--- src/rtl/eq_pkg.sv ---
// Shared types and constants for the three-band EQ biquad cascade.
// Coefficients and samples are signed Q2.14.
package eq_pkg;

    localparam int NUM_STAGES = 3;
    localparam int NUM_TAPS   = 5;
    localparam int COEF_FRAC  = 14;

    typedef logic signed [15:0] coeff_t;
    typedef coeff_t [NUM_TAPS-1:0] stage_coeffs_t;

    typedef enum logic [2:0] {
        B0,
        B1,
        B2,
        A1,
        A2
    } tap_e;

    typedef enum logic [1:0] {
        IDLE,
        MAC,
        WRITE
    } state_e;

endpackage

--- src/rtl/eq_mac_datapath.sv ---
// Shared 16x16 multiplier, 36-bit add/subtract accumulator and
// floor-shift/saturate stage used by every biquad stage in turn.
module eq_mac_datapath
    import eq_pkg::*;
#(
    parameter int FRAC = COEF_FRAC
) (
    input  logic               clk,
    input  logic               reset,
    input  logic               clear,
    input  logic               acc_en,
    input  logic               negate,
    input  coeff_t             coef,
    input  logic signed [15:0] operand,
    output logic signed [15:0] y_sat,
    output logic               sat
);

    logic signed [31:0] prod;
    logic signed [35:0] prod_ext;
    logic signed [35:0] acc;
    logic signed [35:0] acc_shift;

    assign prod      = coef * operand;
    assign prod_ext  = {{4{prod[31]}}, prod};
    assign acc_shift = acc >>> FRAC;

    // Accumulate one Q4.28 product per MAC cycle; feedback taps subtract.
    always_ff @(posedge clk) begin
        if (!reset) begin
            acc <= '0;
        end else if (clear) begin
            acc <= '0;
        end else if (acc_en) begin
            acc <= negate ? acc - prod_ext : acc + prod_ext;
        end
    end

    // Clamp the floored stage result into the signed 16-bit range.
    always_comb begin
        sat   = 1'b0;
        y_sat = acc_shift[15:0];
        if (acc_shift > 36'sd32767) begin
            sat   = 1'b1;
            y_sat = 16'sh7fff;
        end else if (acc_shift < -36'sd32768) begin
            sat   = 1'b1;
            y_sat = 16'sh8000;
        end
    end

endmodule

--- src/rtl/eq_biquad_scheduler.sv ---
// Time-multiplexed scheduler running the low/mid/high Direct Form I
// biquads in order on one shared MAC, one cascade pass per frame edge.
module eq_biquad_scheduler
    import eq_pkg::*;
#(
    parameter bit BOTH_EDGES = 1'b1,
    parameter int COEF_FRAC  = eq_pkg::COEF_FRAC
) (
    input  logic                          clk,
    input  logic                          reset,
    input  logic                          l_r_clk,
    input  logic signed [15:0]            audio_in,
    input  stage_coeffs_t [NUM_STAGES-1:0] coeffs,
    output logic signed [15:0]            audio_out,
    output logic                          sample_valid,
    output logic                          busy,
    output logic                          mac_active,
    output logic                          sat_flag,
    output logic                          overrun
);

    state_e                         state;
    tap_e                           tap;
    logic [1:0]                     stage;
    logic                           lr_q;
    logic                           frame_edge;
    stage_coeffs_t [NUM_STAGES-1:0] shadow;
    logic signed [15:0]             x_in;
    logic signed [15:0]             x1 [NUM_STAGES];
    logic signed [15:0]             x2 [NUM_STAGES];
    logic signed [15:0]             y1 [NUM_STAGES];
    logic signed [15:0]             y2 [NUM_STAGES];
    logic signed [15:0]             x_op;
    logic signed [15:0]             operand;
    logic                           negate;
    logic signed [15:0]             y_sat;
    logic                           sat;
    logic                           acc_clear;
    logic                           acc_en;

    assign frame_edge = (l_r_clk != lr_q) && (BOTH_EDGES || l_r_clk);
    assign acc_clear  = ((state == IDLE) && frame_edge) || (state == WRITE);
    assign acc_en     = (state == MAC);

    // Stage input: captured sample for stage 0, else previous stage's y.
    always_comb begin
        x_op = x_in;
        if (stage == 2'd1) begin
            x_op = y1[0];
        end else if (stage == 2'd2) begin
            x_op = y1[1];
        end
    end

    // Select the MAC operand for the current tap.
    always_comb begin
        operand = x_op;
        negate  = 1'b0;
        unique case (1'b1)
            (tap == B0): operand = x_op;
            (tap == B1): operand = x1[stage];
            (tap == B2): operand = x2[stage];
            (tap == A1): begin
                operand = y1[stage];
                negate  = 1'b1;
            end
            (tap == A2): begin
                operand = y2[stage];
                negate  = 1'b1;
            end
            default: ;
        endcase
    end

    eq_mac_datapath #(
        .FRAC(COEF_FRAC)
    ) u_mac (
        .clk    (clk),
        .reset  (reset),
        .clear  (acc_clear),
        .acc_en (acc_en),
        .negate (negate),
        .coef   (shadow[stage][tap]),
        .operand(operand),
        .y_sat  (y_sat),
        .sat    (sat)
    );

    // Frame sequencer: capture, five MACs per stage, history write-back.
    always_ff @(posedge clk) begin
        if (!reset) begin
            state        <= IDLE;
            tap          <= B0;
            stage        <= '0;
            lr_q         <= l_r_clk;
            shadow       <= '0;
            x_in         <= '0;
            audio_out    <= '0;
            sample_valid <= 1'b0;
            busy         <= 1'b0;
            mac_active   <= 1'b0;
            sat_flag     <= 1'b0;
            overrun      <= 1'b0;
            for (int i = 0; i < NUM_STAGES; i++) begin
                x1[i] <= '0;
                x2[i] <= '0;
                y1[i] <= '0;
                y2[i] <= '0;
            end
        end else begin
            lr_q         <= l_r_clk;
            sample_valid <= 1'b0;
            if (frame_edge && (state != IDLE)) begin
                overrun <= 1'b1;
            end
            unique case (state)
                IDLE: begin
                    if (frame_edge) begin
                        x_in       <= audio_in;
                        shadow     <= coeffs;
                        stage      <= '0;
                        tap        <= B0;
                        busy       <= 1'b1;
                        mac_active <= 1'b1;
                        state      <= MAC;
                    end
                end
                MAC: begin
                    if (tap == A2) begin
                        mac_active <= 1'b0;
                        state      <= WRITE;
                    end else begin
                        tap <= tap_e'(tap + 3'd1);
                    end
                end
                WRITE: begin
                    x2[stage] <= x1[stage];
                    x1[stage] <= x_op;
                    y2[stage] <= y1[stage];
                    y1[stage] <= y_sat;
                    if (sat) begin
                        sat_flag <= 1'b1;
                    end
                    if (stage == 2'd2) begin
                        audio_out    <= y_sat;
                        sample_valid <= 1'b1;
                        busy         <= 1'b0;
                        state        <= IDLE;
                    end else begin
                        stage      <= stage + 2'd1;
                        tap        <= B0;
                        mac_active <= 1'b1;
                        state      <= MAC;
                    end
                end
                default: state <= IDLE;
            endcase
        end
    end

endmodule

--- config.mk ---
export PLATFORM = ihp-sg13g2
export DESIGN_NAME = eq_biquad_scheduler
export DESIGN_NICKNAME = d
export VERILOG_FILES = /design/src/rtl/eq_pkg.sv /design/src/rtl/eq_mac_datapath.sv /design/src/rtl/eq_biquad_scheduler.sv
export SDC_FILE = /design/constraint.sdc
export NUM_CORES = 2
export LEC_CHECK = 0
export BUFFER_PORTS_ARGS = -buffer_cell sg13g2_buf_2
export CELL_PAD_IN_SITES_DETAIL_PLACEMENT = 0
export CELL_PAD_IN_SITES_GLOBAL_PLACEMENT = 1
export CORE_ASPECT_RATIO = 0.7
export CORE_UTILIZATION = 45
export DETAILED_ROUTE_END_ITERATION = 16
export HOLD_SLACK_MARGIN = 0.03
export PLACE_DENSITY_LB_ADDON = 0.1
export SYNTH_ARGS = -nofsm -noshare
export SYNTH_HDL_FRONTEND = slang
export SYNTH_SLANG_ARGS = --single-unit
--- constraint.sdc ---
create_clock -name clk -period 7.8 [get_ports clk]
set_clock_uncertainty 0.05 [all_clocks]
set_input_delay 1.17 -clock clk [delete_from_list [all_inputs] [get_ports clk]]
set_output_delay 1.17 -clock clk [all_outputs]
set_load 0.05 [all_outputs]
==> out/metrics.cfg <==
[critical_path]
cp_common_cell = o21ai_1
cp_max_fo = 8
endpoint_kind = flop
required_ps = 8000
slowest_delay_ps = 330
critical_path.slowest_cell = or4_1
arrival_ps = 7570
start_kind = flop
critPathKind = reg2reg

[power]
p_leak_uw = 6.32
design_power_total_uw = 9220
ir_drop_uv = 4470
p_per_area_mw_per_mm2 = 95.1

[die]
num_rows = 96
num_io_pins = 280
die-area_mm2 = 0.226
initial_core_util = 0.457
die_h_um = 403
num_tap_cells = 0
fp.dieW_um = 561
core_mm2 = 0.191

[clocking]
htreeDepth = 4
cts_root_buffer = buf_16
cts_buffers = 90
clk_pin_slew_worst_paths_ps = 20
cts_tree = done
cts_buffer_depth = 3
cts_sinks = 579
clock_latency_ps = 370

[timing]
whs_ps = 234
drv_fanout = 1
final-setup-viol-count = 0
max_freq_mhz = 136
relSlewSlack = 0.774
finalHoldViolCount = 0
min_period_over_period = 0.945
drv_slew = 0
worstMarginPinSlew_ps = 568
period_needed_ps = 7370

[finish]
areaGrowthSynthToFinish_pct = 11.4
fin_nets = 7196
final_layout_size_suffix_gt1_frac = 0.0958
diodes = 0
postLayoutCellArea_mm2 = 0.0970
postLayoutCoreUtil = 0.509

[logic_synthesis]
ys.flop_type = dfrbpq_1
yosysSeqAreaShare = 0.326
yosysUniqueCellTypes = 47
synth-seq-cells = 579
yosys.area.top_type_share = 0.326
synth_area_per_cell_um2 = 14.8
yosysTopAreaCell = dfrbpq_1
ys_top_cells_by_area = dfrbpq_1 33%, mux2_1 11%, xnor2_1 6.8%
yosysWarnings = 1
netlist_instances = 5900
syn-cell-area_mm2 = 0.0870

[placement]
io_buffers = 279
dpl_cell_area_mm2 = 0.0911
gp_congestion = 0.519
hpwl_mm = 193

[global_route]
antenna_found_initial = 0
grt.overflow.total = 0
grt_pass1_wl_mm = 336
grt_pass1_vias = 44100
grt_use_total = 0.130
grt_max_degree = 17

[drt]
ant_nets = 0
via_count = 43400
routedWlPerCell_um = 33.6
drt_iter0_markers = 2433
totalWireLength_mm = 233
drtPass1Iterations = 5
viasPerCell = 6.25
drcViolationCount = 0

[outcome]
violations = fanout limit
status = finished, violations left

[job]
drv_cap = 0

[min_path]
worst_hold_path_type = reg2reg

-- layer usage --
metal | global-route usage | vias to the layer above | wire (um)
Metal1 | - | 22100 | -
Metal2 | 0.263 | 20300 | 104000
Metal3 | 0.248 | 948 | 120000
Metal4 | 0.00486 | 83 | 6800
Metal5 | 0.00336 | - | 2290
-- through the flow --
| stage | std cells | worst slack [ps] | setup TNS, ps |
|---|---|---|---|
| 3_5_place_dp | 6716 | -3.92 | -3.92 |
| 6_report | 6944 | 426 | 0 |
| 2_1_floorplan | 6478 | 1550 | 0 |
| 4_1_cts | 6819 | 15.7 | 0 |
| 5_1_grt | 6944 | -51.3 | -150 |
| 3_3_place_gp | 6716 | -3.20 | -3.20 |
-- cell type report --
| cell class | instances | area, um2 |
|---|---|---|
| fillers | 11200 | 93600 |
| multi-input cells | 4442 | 50000 |
| flip-flops and latches | 579 | 28400 |
| repair buffers | 1091 | 9100 |
| clock buffers | 97 | 4400 |
| tie cells | 579 | 4200 |
| inverters | 154 | 860 |
| clock inverters | 2 | 16.3 |
-- cells in the mapped netlist (all sizes together), types with 28 or more instances --
| cell type | instances |
|---|---|
| a21o | 140 |
| a21oi | 322 |
| a221oi | 131 |
| a22oi | 160 |
| and2 | 357 |
| and3 | 60 |
| and4 | 29 |
| buf | 724 |
| dfrbpq | 579 |
| inv | 154 |
| mux2 | 531 |
| mux4 | 30 |
| nand2 | 575 |
| nand2b | 75 |
| nand3 | 294 |
| nand4 | 69 |
| nor2 | 419 |
| nor2b | 50 |
| nor3 | 100 |
| nor4 | 28 |
| o21ai | 393 |
| or2 | 54 |
| or3 | 69 |
| xnor2 | 409 |
| xor2 | 119 |
-- power breakdown --
part	switching [uW]	internal (uW)
combinational	1290	897
sequential	68.2	4200
clock	956	1810
-- critical path: cells and delay by family (launching register included) --
family | cells | cell delay (ps)
simple gates | 6 | 990
flops | 1 | 260
xor+xnor | 10 | 1690
buf+inv | 9 | 1170
compound gates | 21 | 2590
mux | 3 | 540
-- placed cells by master (no fill, tap or decap), types with 131 or more instances in the layout --
cell and n:
nand3_1 294, tiehi 579, inv_1 151, mux2_1 526, a22oi_1 160, a21oi_1 297, dfrbpq_1 578, buf_1 648
a21o_1 137, nand2_1 563, buf_2 401, xnor2_1 409, o21ai_1 393, nor2_1 407, and2_1 356, a221oi_1 131
-- logic make-up after synthesis --
kind of cell | synth area share
and+or+nand+nor | 0.223
AOI/OAI and AO/OA | 0.138
buffers and inverters | 0.101
DFF | 0.326
muxes | 0.124
xor gates and xnor gates | 0.0881
other | 0.0000834
-- path summary, 6_finish.rpt --
| kind | start | to | slack [ps] | cells past startpoint |
|---|---|---|---|---|
| hold / removal | y1[3][7]$_DFFE_PP_ | y1[3][7]$_DFFE_PP_ | 230 | 2 |
| setup / recovery | stage[0]$_SDFFE_PN0P_ | u_mac.acc[35]$_SDFFE_PP0P_ | 430 | 49 |
| setup reg to reg | stage[0]$_SDFFE_PN0P_ | u_mac.acc[35]$_SDFFE_PP0P_ | 430 | 49 |
| hold reg to reg | y1[3][7]$_DFFE_PP_ | y1[3][7]$_DFFE_PP_ | 230 | 2 |
-- timing repair --
| action | 4_1_cts | 5_1_grt |
|---|---|---|
| pin swaps | 1 | 75 |
| gates resized for setup | 0 | 89 |
| hold endpoints to repair | 0 | 0 |
| setup buffers | 4 | 126 |
| cloned | 0 | 0 |
| setup endpoints to repair | 3 | 10 |
| hold buffers | 0 | 0 |
-- state kept, by name (all words and copies together) (netlist names), named ones only --
signal and cells:
audio_out 16, busy 1, lr_q 1, mac_active 1, overrun 1, sample_valid 1, sat_flag 1, shadow 240
stage 2, state 2, tap 3, u_mac.acc 36, x1 64, x2 64, x_in 16, y1 64
y2 64
Power figures use the tool's default switching activity.
